### config.mk
export PLATFORM = ihp-sg13g2
export DESIGN_NAME = fifo_sc_flat
export DESIGN_NICKNAME = d
export VERILOG_FILES = /design/src/rtl/fifo_sc_pkg.sv /design/src/rtl/fifo_sc_if.sv /design/src/rtl/fifo_sc_ram_sdp.sv /design/src/rtl/fifo_sc.sv /design/src/flat_wrapper.sv
export SDC_FILE = /design/constraint.sdc
export NUM_CORES = 1
export LEC_CHECK = 0
export ABC_AREA = 1
export ABC_CLOCK_PERIOD_IN_PS = 1500
export BUFFER_PORTS_ARGS = -buffer_cell sg13g2_buf_2
export CORE_ASPECT_RATIO = 1.25
export CORE_MARGIN = 25
export CORE_UTILIZATION = 52
export CTS_BUF_LIST = sg13g2_buf_16
export CTS_CLUSTER_SIZE = 7
export DETAILED_ROUTE_END_ITERATION = 7
export PLACE_DENSITY_LB_ADDON = 0.25
export SYNTH_ARGS = -nofsm -noshare
export SYNTH_HDL_FRONTEND = slang
export SYNTH_HIERARCHICAL = 1
export SYNTH_SLANG_ARGS = --single-unit
### constraint.sdc
create_clock -name clk -period 1.5 [get_ports clk]
set_clock_uncertainty 0.1 [all_clocks]
set_input_delay 0.075 -clock clk [delete_from_list [all_inputs] [get_ports clk]]
set_output_delay 0.075 -clock clk [all_outputs]
set_load 0.05 [all_outputs]
### src/rtl/fifo_sc_pkg.sv
`default_nettype none
// ============================================================================
// Module      : fifo_sc_pkg
// Description : Shared constants and helpers for the single-clock FIFO.
// Revision    : 1.0 - initial release
// ============================================================================
package fifo_sc_pkg;

  // Read-mode selectors for the FWFT parameter
  localparam int FWFT_STANDARD   = 0;
  localparam int FWFT_SHOW_AHEAD = 1;

  // Ceiling log2, used when sizing address fields from a word count
  function automatic int clog2(input int value);
    int res;
    res = 0;
    while ((1 << res) < value) res++;
    return res;
  endfunction

endpackage
`default_nettype wire

### src/rtl/fifo_sc_if.sv
`default_nettype none
// ============================================================================
// Module      : fifo_sc_if
// Description : Producer/consumer bundle for fifo_sc (write, read, status).
// Revision    : 1.0 - initial release
// ============================================================================
interface fifo_sc_if
  import fifo_sc_pkg::*;
#(
  parameter int W = 4,
  parameter int N = 2
);
  logic         we;
  logic [W-1:0] wd;
  logic         re;
  logic [W-1:0] rd;
  logic         rvalid;
  logic         full;
  logic         empty;
  logic         almost_full;
  logic         almost_empty;
  logic [N:0]   usedw;
  logic         ovf;
  logic         udf;

  // Side that drives requests (producer/consumer)
  modport master (
    output we, wd, re,
    input  rd, rvalid, full, empty, almost_full, almost_empty, usedw, ovf, udf
  );

  // FIFO side
  modport slave (
    input  we, wd, re,
    output rd, rvalid, full, empty, almost_full, almost_empty, usedw, ovf, udf
  );
endinterface
`default_nettype wire

### src/rtl/fifo_sc_ram_sdp.sv
`default_nettype none
// ============================================================================
// Module      : fifo_sc_ram_sdp
// Description : Simple dual-port RAM, W x 2**N, one write port and one
//               registered read port. Read-during-write to the same address
//               returns the old word.
// Revision    : 1.0 - initial release
// ============================================================================
module fifo_sc_ram_sdp
  import fifo_sc_pkg::*;
#(
  parameter int W = 4,
  parameter int N = 2
) (
  input  logic         clk,
  input  logic         rst,
  input  logic         we,
  input  logic [N-1:0] waddr,
  input  logic [W-1:0] wdata,
  input  logic         re,
  input  logic [N-1:0] raddr,
  output logic [W-1:0] rdata
);
  localparam int DEPTH = 1 << N;

  logic [W-1:0] mem [0:DEPTH-1];
  logic [W-1:0] rdata_q;
  logic [W-1:0] rdata_d;

  // Storage array: no reset, contents are only meaningful via FIFO pointers
  always_ff @(posedge clk) begin
    if (we) mem[waddr] <= wdata;
  end

  // Read port holds its last word unless a read is enabled
  always_comb begin
    rdata_d = rdata_q;
    if (re) rdata_d = mem[raddr];
  end

  // Registered read data, cleared on reset so rd starts at zero
  always_ff @(posedge clk) begin
    if (rst) rdata_q <= '0;
    else     rdata_q <= rdata_d;
  end

  assign rdata = rdata_q;
endmodule
`default_nettype wire

### src/rtl/fifo_sc.sv
`default_nettype none
// ============================================================================
// Module      : fifo_sc
// Description : Single-clock FIFO with optional show-ahead read, threshold
//               flags, fill level and sticky overflow/underflow errors.
// Revision    : 1.0 - initial release
// ============================================================================
module fifo_sc
  import fifo_sc_pkg::*;
#(
  parameter int W     = 4,
  parameter int N     = 2,
  parameter int FWFT  = 0,
  parameter int AF_TH = 3,
  parameter int AE_TH = 1
) (
  input  logic     clk,
  input  logic     rst,
  fifo_sc_if.slave bus
);
  localparam logic [N:0] ONE    = (N+1)'(1);
  localparam logic [N:0] AF_LVL = (N+1)'(AF_TH);
  localparam logic [N:0] AE_LVL = (N+1)'(AE_TH);

  logic [N:0]   wptr_q, wptr_d, rptr_q, rptr_d, usedw_q, usedw_d;
  logic         full_q, full_d, empty_q, empty_d;
  logic         af_q, af_d, ae_q, ae_d;
  logic         ovf_q, ovf_d, udf_q, udf_d;
  logic         wr_acc, rd_acc;

  logic         ram_re;
  logic [N-1:0] ram_raddr;
  logic [W-1:0] ram_rdata;

  // Accept logic, pointer/level update and next-state flags
  always_comb begin
    rd_acc  = bus.re && !empty_q;
    // A full FIFO can still take a write when a read frees a slot this cycle
    wr_acc  = bus.we && (!full_q || rd_acc);
    wptr_d  = wr_acc ? wptr_q + ONE : wptr_q;
    rptr_d  = rd_acc ? rptr_q + ONE : rptr_q;
    usedw_d = usedw_q;
    if (wr_acc && !rd_acc)      usedw_d = usedw_q + ONE;
    else if (!wr_acc && rd_acc) usedw_d = usedw_q - ONE;
    // Same index with differing wrap bit means one full lap apart
    full_d  = (wptr_d[N] != rptr_d[N]) && (wptr_d[N-1:0] == rptr_d[N-1:0]);
    empty_d = (wptr_d == rptr_d);
    af_d    = (usedw_d >= AF_LVL);
    ae_d    = (usedw_d <= AE_LVL);
    ovf_d   = ovf_q | (bus.we & ~wr_acc);
    udf_d   = udf_q | (bus.re & empty_q);
  end

  // Pointer, level and flag registers
  always_ff @(posedge clk) begin
    if (rst) begin
      wptr_q  <= '0;
      rptr_q  <= '0;
      usedw_q <= '0;
      full_q  <= 1'b0;
      empty_q <= 1'b1;
      af_q    <= 1'b0;
      ae_q    <= 1'b1;
      ovf_q   <= 1'b0;
      udf_q   <= 1'b0;
    end else begin
      wptr_q  <= wptr_d;
      rptr_q  <= rptr_d;
      usedw_q <= usedw_d;
      full_q  <= full_d;
      empty_q <= empty_d;
      af_q    <= af_d;
      ae_q    <= ae_d;
      ovf_q   <= ovf_d;
      udf_q   <= udf_d;
    end
  end

  fifo_sc_ram_sdp #(
    .W (W),
    .N (N)
  ) u_ram (
    .clk   (clk),
    .rst   (rst),
    .we    (wr_acc && !rst),
    .waddr (wptr_q[N-1:0]),
    .wdata (bus.wd),
    .re    (ram_re),
    .raddr (ram_raddr),
    .rdata (ram_rdata)
  );

  if (FWFT == FWFT_SHOW_AHEAD) begin : g_fwft
    // The RAM continuously prefetches the next head. When the word being
    // written lands exactly on the next head slot (usedw becomes 1 with
    // this word), the RAM returns the stale entry, so a bypass register
    // supplies the fresh word instead.
    logic         byp_q, byp_d;
    logic [W-1:0] byp_data_q, byp_data_d;

    // Detect a write that becomes the head on the next cycle
    always_comb begin
      byp_d      = wr_acc && (wptr_q[N-1:0] == rptr_d[N-1:0]);
      byp_data_d = bus.wd;
    end

    // Bypass registers
    always_ff @(posedge clk) begin
      if (rst) begin
        byp_q      <= 1'b0;
        byp_data_q <= '0;
      end else begin
        byp_q      <= byp_d;
        byp_data_q <= byp_data_d;
      end
    end

    assign ram_re     = 1'b1;
    assign ram_raddr  = rptr_d[N-1:0];
    assign bus.rd     = byp_q ? byp_data_q : ram_rdata;
    assign bus.rvalid = !empty_q;
  end else begin : g_std
    logic rvalid_q, rvalid_d;

    // Data is valid for exactly the cycle after an accepted read
    always_comb begin
      rvalid_d = rd_acc;
    end

    // Read-valid register
    always_ff @(posedge clk) begin
      if (rst) rvalid_q <= 1'b0;
      else     rvalid_q <= rvalid_d;
    end

    assign ram_re     = rd_acc;
    assign ram_raddr  = rptr_q[N-1:0];
    assign bus.rd     = ram_rdata;
    assign bus.rvalid = rvalid_q;
  end

  assign bus.full         = full_q;
  assign bus.empty        = empty_q;
  assign bus.almost_full  = af_q;
  assign bus.almost_empty = ae_q;
  assign bus.usedw        = usedw_q;
  assign bus.ovf          = ovf_q;
  assign bus.udf          = udf_q;
endmodule
`default_nettype wire
### src/flat_wrapper.sv
// flat-port wrapper written by rule: the top's interface ports become plain ports
module fifo_sc_flat import fifo_sc_pkg::*;
#(
  parameter int W     = 4,
  parameter int N     = 2,
  parameter int FWFT  = 0,
  parameter int AF_TH = 3,
  parameter int AE_TH = 1
)
  (clk, rst, bus_we, bus_wd, bus_re, bus_rd, bus_rvalid, bus_full, bus_empty, bus_almost_full, bus_almost_empty, bus_usedw, bus_ovf, bus_udf);
  fifo_sc_if #(.W(W), .N(N)) bus_i ();
  input  logic clk;
  input  logic rst;
  input wire logic [$bits(bus_i.we)-1:0] bus_we;
  input wire logic [$bits(bus_i.wd)-1:0] bus_wd;
  input wire logic [$bits(bus_i.re)-1:0] bus_re;
  output wire logic [$bits(bus_i.rd)-1:0] bus_rd;
  output wire logic [$bits(bus_i.rvalid)-1:0] bus_rvalid;
  output wire logic [$bits(bus_i.full)-1:0] bus_full;
  output wire logic [$bits(bus_i.empty)-1:0] bus_empty;
  output wire logic [$bits(bus_i.almost_full)-1:0] bus_almost_full;
  output wire logic [$bits(bus_i.almost_empty)-1:0] bus_almost_empty;
  output wire logic [$bits(bus_i.usedw)-1:0] bus_usedw;
  output wire logic [$bits(bus_i.ovf)-1:0] bus_ovf;
  output wire logic [$bits(bus_i.udf)-1:0] bus_udf;
  assign bus_i.we = bus_we;
  assign bus_i.wd = bus_wd;
  assign bus_i.re = bus_re;
  assign bus_rd = bus_i.rd;
  assign bus_rvalid = bus_i.rvalid;
  assign bus_full = bus_i.full;
  assign bus_empty = bus_i.empty;
  assign bus_almost_full = bus_i.almost_full;
  assign bus_almost_empty = bus_i.almost_empty;
  assign bus_usedw = bus_i.usedw;
  assign bus_ovf = bus_i.ovf;
  assign bus_udf = bus_i.udf;
  fifo_sc #(.W(W), .N(N), .FWFT(FWFT), .AF_TH(AF_TH), .AE_TH(AE_TH)) u_core (.clk(clk), .rst(rst), .bus(bus_i));
endmodule
Word level (Yosys, flattened, before mapping):

Memory sizes are Yosys's and may differ from the RTL's. A register that Yosys moved wholly into a read port is not among the register bits.
Cells that the tools add are included.

* add/sub/neg operators: 4
* multiply operators: 0
* divide/modulo/power cells: 0
* magnitude comparators: 2
* equality and inequality tests: 3
* shifts and indexed selects: 0
* mux-type cells: 6
* bitwise logic cells: 5
* reductions and logical operators: 12

Operators by type and width (count)
* $mux 3: 4
* $add 3x1->3 const B: 3
* $logic_and 1x1->1: 6
* $logic_not 1->1: 5
* $eq 3x3->1: 1
* $ge 3x2->1 const B: 1
* $le 3x1->1 const B: 1
* $sub 3x1->3 const B: 1
* $and 1x1->1: 2
* $eq 2x2->1: 1
* $mux 1: 2
* $or 1x1->1: 2
* $logic_or 1x1->1: 1
* $ne 1x1->1: 1
* $not 1->1: 1

* bits in registers: 16
* latch bits: 0
* memory bits (writable): 16
* memory bits (read-only): 0
* bits of input ports: 8
* output and inout bits: 14
* word-level logic and storage cells: 43
* memories kept: 1

Memory list
* u_core.u_ram.mem: words 4, width 4, read ports 1, clocked after Yosys merged registers in 1, write ports 1, line fifo_sc_ram_sdp.sv:26 `logic [W-1:0] mem [0:DEPTH-1];`

Depth between registers and ports, before layout:

Gate-level depths: netlist (run 1).

* depth in word-level cells: 9
* mapped depth: 11
* gate-level depth less buffers: 11

By module:

Netlist (run 1), hierarchy kept.

Modules (own cells, without submodules)
* fifo_sc_ram_sdp: instances 1, cells an instance 107, area each 1812.6 um2, seq. area each 979.8 um2
* fifo_sc: instances 1, cells an instance 97, area each 1487.8 um2, seq. area each 783.8 um2

Least setup slack after synthesis (run 1):

OpenSTA, ideal clock, no wires.

* path type: reg2reg
* start point: register u_core.empty_q, in the netlist u_core/bus.empty
* end point: register u_core.empty_q, in the netlist u_core/bus.empty
* arrival: 1.048 ns
* required time: 1.283 ns
* slack: 0.235 ns
* stages on the path, launching flop included: 10
* clock period less this slack: 1.265 ns
* cells stage by stage: dfrbpq_1 inv_4 nand2_2 inv_2 nand3_1 xor2_1 nand3_1 nand2_1 nand2_1 nand2_1

* cells in the longest elaborated chain, start to end: 6
* elaborated cells on any way between the ends: 7
* those cells by class: eq/ne: 1; mux: 2; reduce/logical: 4

RTL lines
* from (decl): line fifo_sc.sv:26 `logic full_q, full_d, empty_q, empty_d;`
* from (signal assigned): line fifo_sc.sv:71 `empty_q <= empty_d;`
* $logic_not 1->1 (*): line fifo_sc.sv:37 `rd_acc = bus.re && !empty_q;`
* $logic_and 1x1->1 (*): line fifo_sc.sv:37
* net u_core.g_std.rvalid_d: line fifo_sc.sv:123 `logic rvalid_q, rvalid_d;`
* $logic_or 1x1->1: line fifo_sc.sv:39 `wr_acc = bus.we && (!full_q || rd_acc);`
* $logic_and 1x1->1: line fifo_sc.sv:39
* $mux 3: line fifo_sc.sv:40 `wptr_d = wr_acc ? wptr_q + ONE : wptr_q;`
* $eq 3x3->1 (*): line fifo_sc.sv:47 `empty_d = (wptr_d == rptr_d);`

Mark *: on every way through the listed nets, which the timed path passes. The rest lies on a longest branch.
A chain may end at the register's enable or synchronous reset.

Final worst setup path (run 1):

* start point: register u_core.empty_q, in the netlist u_core/bus.empty
* end point: memory u_core.u_ram.mem[0][0]

* cells in the longest elaborated chain, start to end: 7

RTL lines
* $logic_not 1->1: line fifo_sc.sv:37
* $logic_and 1x1->1: line fifo_sc.sv:37
* $logic_or 1x1->1: line fifo_sc.sv:39
* $logic_and 1x1->1: line fifo_sc.sv:39
* $logic_and 1x1->1: line fifo_sc.sv:85 `.we (wr_acc && !rst),`
* $mux 1: line fifo_sc_ram_sdp.sv:32 `if (we) mem[waddr] <= wdata;`
* $mux 1 (implied by the code): line fifo_sc_ram_sdp.sv:32
* to (decl): line fifo_sc_ram_sdp.sv:26

Every way passes these cells.

==> results.sh, run 1 <==
export IMPL_endpoint="u_core/u_ram/mem[0][0]"
export IMPL_synth_area_leader_cell="dfrbpq_1"
export IMPL_slowest_stage="nand3_1"
export IMPL_postLayoutCellArea_um2=4120
export IMPL_num_nets_final=280
export IMPL_clock_root_buffer="buf_16"
export IMPL_cts_buffer_depth=2
export IMPL_drive_gt1_share_pct=21.5
export IMPL_antenna_found_initial=0
export IMPL_htree_levels=3
export IMPL_relSlewSlack_pct=87.7
export IMPL_fmax_mhz=752
export IMPL_tns_ps=0
export IMPL_worst_path_buf_inv=1
export IMPL_ctsResizeCount=0
export IMPL_gp_congestion=0.517
export IMPL_rsz0062_at_grt="no"
export IMPL_syn_area_um2=3300
export IMPL_syn_inst=204
export IMPL_drc_errors=0
export IMPL_finalSetupViolCount=0
export IMPL_cp_num_cells=7
export IMPL_cts_buffers=9
export IMPL_final_antenna_net_count=0
export IMPL_power_density_nw_per_um2=762
export IMPL_dp_hpwl_um=3950
export IMPL_critPathTopFamily="simple AND/OR/NAND/NOR gates"
export IMPL_cpMostUsedCell="nand2_2"
export IMPL_crit_chain="inv_4, nand2_2, nand2_2, nand2_1, nor2_1, nand3_1, o21ai_1"
export IMPL_cts_sinks=36
export IMPL_place_ws_ps=165
export IMPL_routed_wl_um=5170
export IMPL_rows=23
export IMPL_yosys_top_cells_count="44 x nand2_1, 36 x dfrbpq_1, 23 x o21ai_1, 19 x nand3_1, 15 x nand2_2"
export IMPL_grt_usage_pct=4.75
export IMPL_worstSetupPathType="reg -> reg"
export IMPL_n_antenna_cell=0
export IMPL_p_leak_nw=149
export IMPL_whs_ps=24.4
export IMPL_dpl_instance_area_um2=3680
export IMPL_r2r_slack_ps=170
export IMPL_yosysSeqAreaShare_pct=53.4
export IMPL_arrival_ps=1240
export IMPL_clock_latency_ps=160
export IMPL_design_core_area_um2=6130
export IMPL_fanout_violations=0
export IMPL_yosys_most_used_dff="dfrbpq_1"
export IMPL_grt_max_degree=9
export IMPL_synth_top_cell_area_share_pct=53.4
export IMPL_crit_path_max_fanout=8
export IMPL_cts_tree="done"
export IMPL_grt_overflow=0
export IMPL_port_buffers=21
export IMPL_critPathRequiredTime_ps=1410
export IMPL_min_period_ps=1330
export IMPL_worstReg2RegEnd="u_core/u_ram/mem[0][0]"
export IMPL_cp_end_kind="flop"
export IMPL_max_stage_delay_ps=290
export IMPL_cts_setup_buffers=0
export IMPL_dr_pass1_iters=4
export IMPL_ys_seq_elements=36
export IMPL_critPathLaunch="u_core/bus.empty"
export IMPL_path_clk_slew_ps=20
export IMPL_die_y_um=139
export IMPL_syn_avg_cell_area_um2=16.2
export IMPL_yosysMostFrequentCell="nand2_1"
export IMPL_synthTopCellsByArea="dfrbpq_1 53%, nand2_1 9.7%, o21ai_1 6.3%"
export IMPL_vias=1421
export IMPL_ios=22
export IMPL_crit_path_start_kind="flop"
export IMPL_tightestPinTransition_ps=308
export IMPL_drt_iter0_drc=50
export IMPL_irDropWorstVdd_mv=7.63
export IMPL_area_delta_synth_final_pct=25.0
export IMPL_rr_startpoint="u_core/bus.empty"
export IMPL_status="complete, no violations"
export IMPL_nFillCells=324
export IMPL_setup_slack_ps=171
export IMPL_dieWidth_um=121
export IMPL_detail_route_wl_per_cell_um=18.9
export IMPL_worst_r2r_cell_count=7
export IMPL_grt_pass1_vias=1482
export IMPL_n_tap_cell=0
export IMPL_ys_warn_count=5
export IMPL_drv_cap=0
export IMPL_power_mw=3.14
export IMPL_ys_types=25
export IMPL_drv_slew=0
export IMPL_grt_pass1_wl_um=8470
export IMPL_start_util_pct=53.8
export IMPL_finalHoldViolations=0
export IMPL_dieArea_um2=16900
export IMPL_hold_path_class="in -> reg"
export IMPL_period_share_pct=88.6
export IMPL_avgViaCountPerCell=5.19
power by group:
part / internal, mW / switching, mW / total [mW]
registers: 1.50 / 0.0618 / 1.56
logic: 0.138 / 0.246 / 0.385
clock network: 0.877 / 0.321 / 1.20
tightest hold or removal path, stage by stage:
cell and delay, ps:
buf_2 60, a21oi_1 80, nor2_1 30
sequential cells by signal (all words and copies together) (netlist names):
signal	cells
u_core/u_ram/rdata	4
u_core/u_ram/mem	16
u_core/bus.usedw	3
u_core/bus.almost_full	1
u_core/wptr_q	3
u_core/bus.udf	1
u_core/bus.almost_empty	1
u_core/bus.ovf	1
u_core/rptr_q	3
u_core/bus.empty	1
u_core/bus.full	1
u_core/bus.rvalid	1
layout make-up:
type                       instances  area [um^2]  share of cell area (%)
inverter                          19          145                    3.52
sequential                        36         1760                    42.8
multi-input combinational        141         1270                    30.7
timing repair buffer              29          258                    6.25
clock inverter                     4         21.8                   0.528
clock buffer                       9          408                    9.90
tie                               36          261                    6.34
per-stage QoR:
step | utilization (%) | cells
after floorplan | - | 238
after global placement | 60.0 | 260
after detailed placement | 60.0 | 260
after CTS | 67.2 | 274
after global routing | 67.2 | 274
final | 67.2 | 274
kinds of logic after synthesis:
| group | Yosys count | share of synthesized area [%] |
|---|---|---|
| buf+inv | 25 | 7.75 |
| other cells | 2 | 0.440 |
| flops | 36 | 53.4 |
| simple gates | 104 | 26.9 |
| compound gates | 33 | 9.73 |
| xor+xnor | 4 | 1.76 |
timing repair:
action | in CTS | in global routing
hold buffers | 1 | 0
endpoints found under the setup margin | 0 | 0
hold endpoints to repair | 2 | 0
worst min path at each step:
stage / from / depth (start not counted) / slack, ps / endpoint
after floorplan: rst / 1 / 40 / u_core/bus.usedw[2]
after global placement: rst / 2 / 170 / u_core/bus.udf
after detailed placement: rst / 2 / 160 / u_core/bus.udf
after CTS: bus_re / 3 / 10 / u_core/bus.udf
after global routing: bus_re / 3 / 30 / u_core/bus.rvalid
final: bus_re / 3 / 20 / u_core/bus.udf
layer usage:
layer	track usage, %	wire length, um	vias to the layer above
Metal5	0	0	-
Metal4	0	62	0
Metal3	7.21	2170	23
Metal2	12.2	2940	610
Metal1	-	-	788
cell usage in the layout, fill, tap and decap left out:
cell type	synthesis	layout
a21oi_2	4	4
and2_1	2	2
dfrbpq_1	36	36
inv_16	1	1
buf_1	1	7
a21oi_1	6	6
nor2_2	2	2
nor2b_1	2	2
dlygate4sd3_1	0	1
nand2_1	44	44
inv_1	13	17
nand2_2	15	15
xnor2_1	1	1
nor2_1	13	13
buf_16	1	9
buf_2	0	21
nand2b_2	1	1
nand2b_1	3	3
nand3_1	19	19
tiehi	2	36
xor2_1	3	3
nand4_1	2	2
o21ai_1	23	23
inv_2	4	4
nor3_2	1	1
inv_4	1	1
(Power assumes the default switching activity.)
==> inputs of run 2 (changes only) <==
--- a/config.mk
+++ b/config.mk
@@ -6,12 +6,11 @@
 export NUM_CORES = 1
 export LEC_CHECK = 0
 export ABC_AREA = 1
-export ABC_CLOCK_PERIOD_IN_PS = 1500
+export ABC_CLOCK_PERIOD_IN_PS = 1380
 export BUFFER_PORTS_ARGS = -buffer_cell sg13g2_buf_2
 export CORE_ASPECT_RATIO = 1.25
 export CORE_MARGIN = 25
-export CORE_UTILIZATION = 52
-export CTS_BUF_LIST = sg13g2_buf_16
+export CORE_UTILIZATION = 57
 export CTS_CLUSTER_SIZE = 7
 export DETAILED_ROUTE_END_ITERATION = 7
 export PLACE_DENSITY_LB_ADDON = 0.25
==> constraint.sdc (replaced) <==
create_clock -name clk -period 1.38 [get_ports clk]
set_clock_uncertainty 0.1 [all_clocks]
set_input_delay 0.069 -clock clk [delete_from_list [all_inputs] [get_ports clk]]
set_output_delay 0.069 -clock clk [all_outputs]
set_load 0.05 [all_outputs]
==> run 2 against run 1 <==
Against the previous run:
- clock-buffer cell count did not move
- highest routed layer unchanged
- die area shrank 5.4%
- worst hold slack lost 14 ps
- largest cell class unchanged
- final cell count grew 1.8%
==> results.sh, run 2 (synthesis gave the netlist of run 1 again) <==
export IMPL_layout_commonest_cell="nand2_1"
export IMPL_worstSetupPathType="in -> reg"
export IMPL_final_antenna_net_count=0
export IMPL_dieArea_um2=15900
export IMPL_final_cell_mix="44 x nand2_1, 36 x dfrbpq_1, 36 x tiehi"
export IMPL_ff_latch_area_um2=1760
export IMPL_routed_wl_um=5310
export IMPL_path_clk_slew_ps=40
export IMPL_clock_latency_ps=220
export IMPL_place_ws_ps=94.4
export IMPL_p_leak_nw=120
export IMPL_drc_errors=0
export IMPL_gp_congestion=0.502
export IMPL_crit_path_start_kind="input pin"
export IMPL_finalSetupViolCount=0
export IMPL_drt_iter0_drc=69
export IMPL_design_core_area_um2=5590
export IMPL_area_delta_synth_final_pct=18.9
export IMPL_nFillCells=291
export IMPL_avgViaCountPerCell=5.29
export IMPL_power_density_nw_per_um2=662
export IMPL_vias=1476
export IMPL_setup_slack_ps=84.8
export IMPL_dr_pass1_iters=4
export IMPL_rsz0062_at_grt="no"
export IMPL_drive_gt1_share_pct=21.9
export IMPL_largest_reg_flops=16
export IMPL_period_share_pct=93.9
export IMPL_grt_usage_pct=4.96
export IMPL_dpl_cell_count=261
export IMPL_n_tap_cell=0
export IMPL_htree_levels=3
export IMPL_grt_overflow=0
export IMPL_cts_setup_buffers=0
export IMPL_arrival_ps=1280
export IMPL_ios=22
export IMPL_irDropWorstVdd_mv=5.77
export IMPL_min_period_ps=1300
export IMPL_die_y_um=135
export IMPL_num_nets_final=285
export IMPL_finalHoldViolations=0
export IMPL_fin_util_pct=70.2
export IMPL_crit_path_max_fanout=8
export IMPL_multi_input_area_um2=1270
export IMPL_drv_cap=0
export IMPL_drv_slew=0
export IMPL_hold_path_class="in -> reg"
export IMPL_fin_cells=279
export IMPL_grt_max_degree=9
export IMPL_cts_buffer_depth=2
export IMPL_cts_sinks=36
export IMPL_largest_register="u_core/u_ram/mem"
export IMPL_cts_buffers=9
export IMPL_detail_route_wl_per_cell_um=19.0
export IMPL_start_util_pct=59.1
export IMPL_port_buffers=21
export IMPL_grt_pass1_wl_um=8370
export IMPL_grt_pass1_vias=1377
export IMPL_n_antenna_cell=0
export IMPL_clock_root_buffer="buf_4"
export IMPL_status="complete, no violations"
export IMPL_fanout_violations=0
export IMPL_cts_tree="done"
export IMPL_dieWidth_um=118
export IMPL_fmax_mhz=772
export IMPL_critPathRequiredTime_ps=1360
export IMPL_tns_ps=0
export IMPL_tightestPinTransition_ps=252
export IMPL_antenna_found_initial=0
export IMPL_rows=22
export IMPL_relSlewSlack_pct=89.9
export IMPL_cp_end_kind="flop"
export IMPL_dp_hpwl_um=4210
==> run 2: changes by cell type in the layout (fill, tap and decap cells not counted) <==
cell           before  now
buf_2              21   22
nor2_1             13   12
nor2_2              2    3
dlygate4sd3_1       1    5
buf_16              9    0
buf_4               0    9
==> run 2: critical path: stages <==
cell	delay (ps)
dlygate4sd3_1	340
buf_2	80
nand2_2	110
nand2_2	80
nand2_1	110
nor2_2	120
nand3_1	90
buf_1	150
o21ai_1	130
==> run 2: final timing paths <==
| check | start | end | slack (ps) | cells past startpoint |
|---|---|---|---|---|
| min | bus_wd[2] | u_core/u_ram/mem[1][2] | 10 | 3 |
| min reg2reg | u_core/u_ram/mem[3][0] | u_core/u_ram/mem[3][0] | 190 | 2 |
| max | bus_re | u_core/u_ram/mem[3][1] | 80 | 9 |
| max reg2reg | u_core/bus.empty | u_core/u_ram/mem[3][1] | 130 | 8 |
==> run 2: per-layer routing <==
metal | global-route usage, % | up-vias | routed length (um)
Metal5 | 0 | - | 0
Metal4 | 0 | 0 | 296
Metal3 | 6.55 | 48 | 1970
Metal2 | 14.3 | 630 | 3040
Metal1 | - | 798 | -
==> run 2: metrics by stage <==
stage	hold WS [ps]	area, um^2	total power, mW
2_1_floorplan	29.8	3550	2.03
3_3_place_gp	178	3690	2.11
3_5_place_dp	182	3690	2.13
4_1_cts	0.672	3920	2.62
5_1_grt	3.77	3920	2.72
6_report	10.9	3920	2.60
==> run 2: repair_timing <==
action | in CTS | in global routing
hold buffers | 5 | 0
endpoints found under the hold margin | 9 | 0
setup endpoints to repair | 0 | 16
gates resized for setup | 0 | 2
==> run 2: final cells by class <==
type / count / area share [%]
flip-flops and latches: 36 / 44.9
multi-input cells: 141 / 32.4
repair buffers: 34 / 8.46
tie cells: 36 / 6.66
inverters: 19 / 3.70
clock buffers: 9 / 3.33
clock inverters: 4 / 0.555
==> run 2: where the power goes <==
part	switching (mW)	internal [mW]
Clock	0.232	0.247
Combinational	0.265	0.156
Sequential	0.0752	1.62
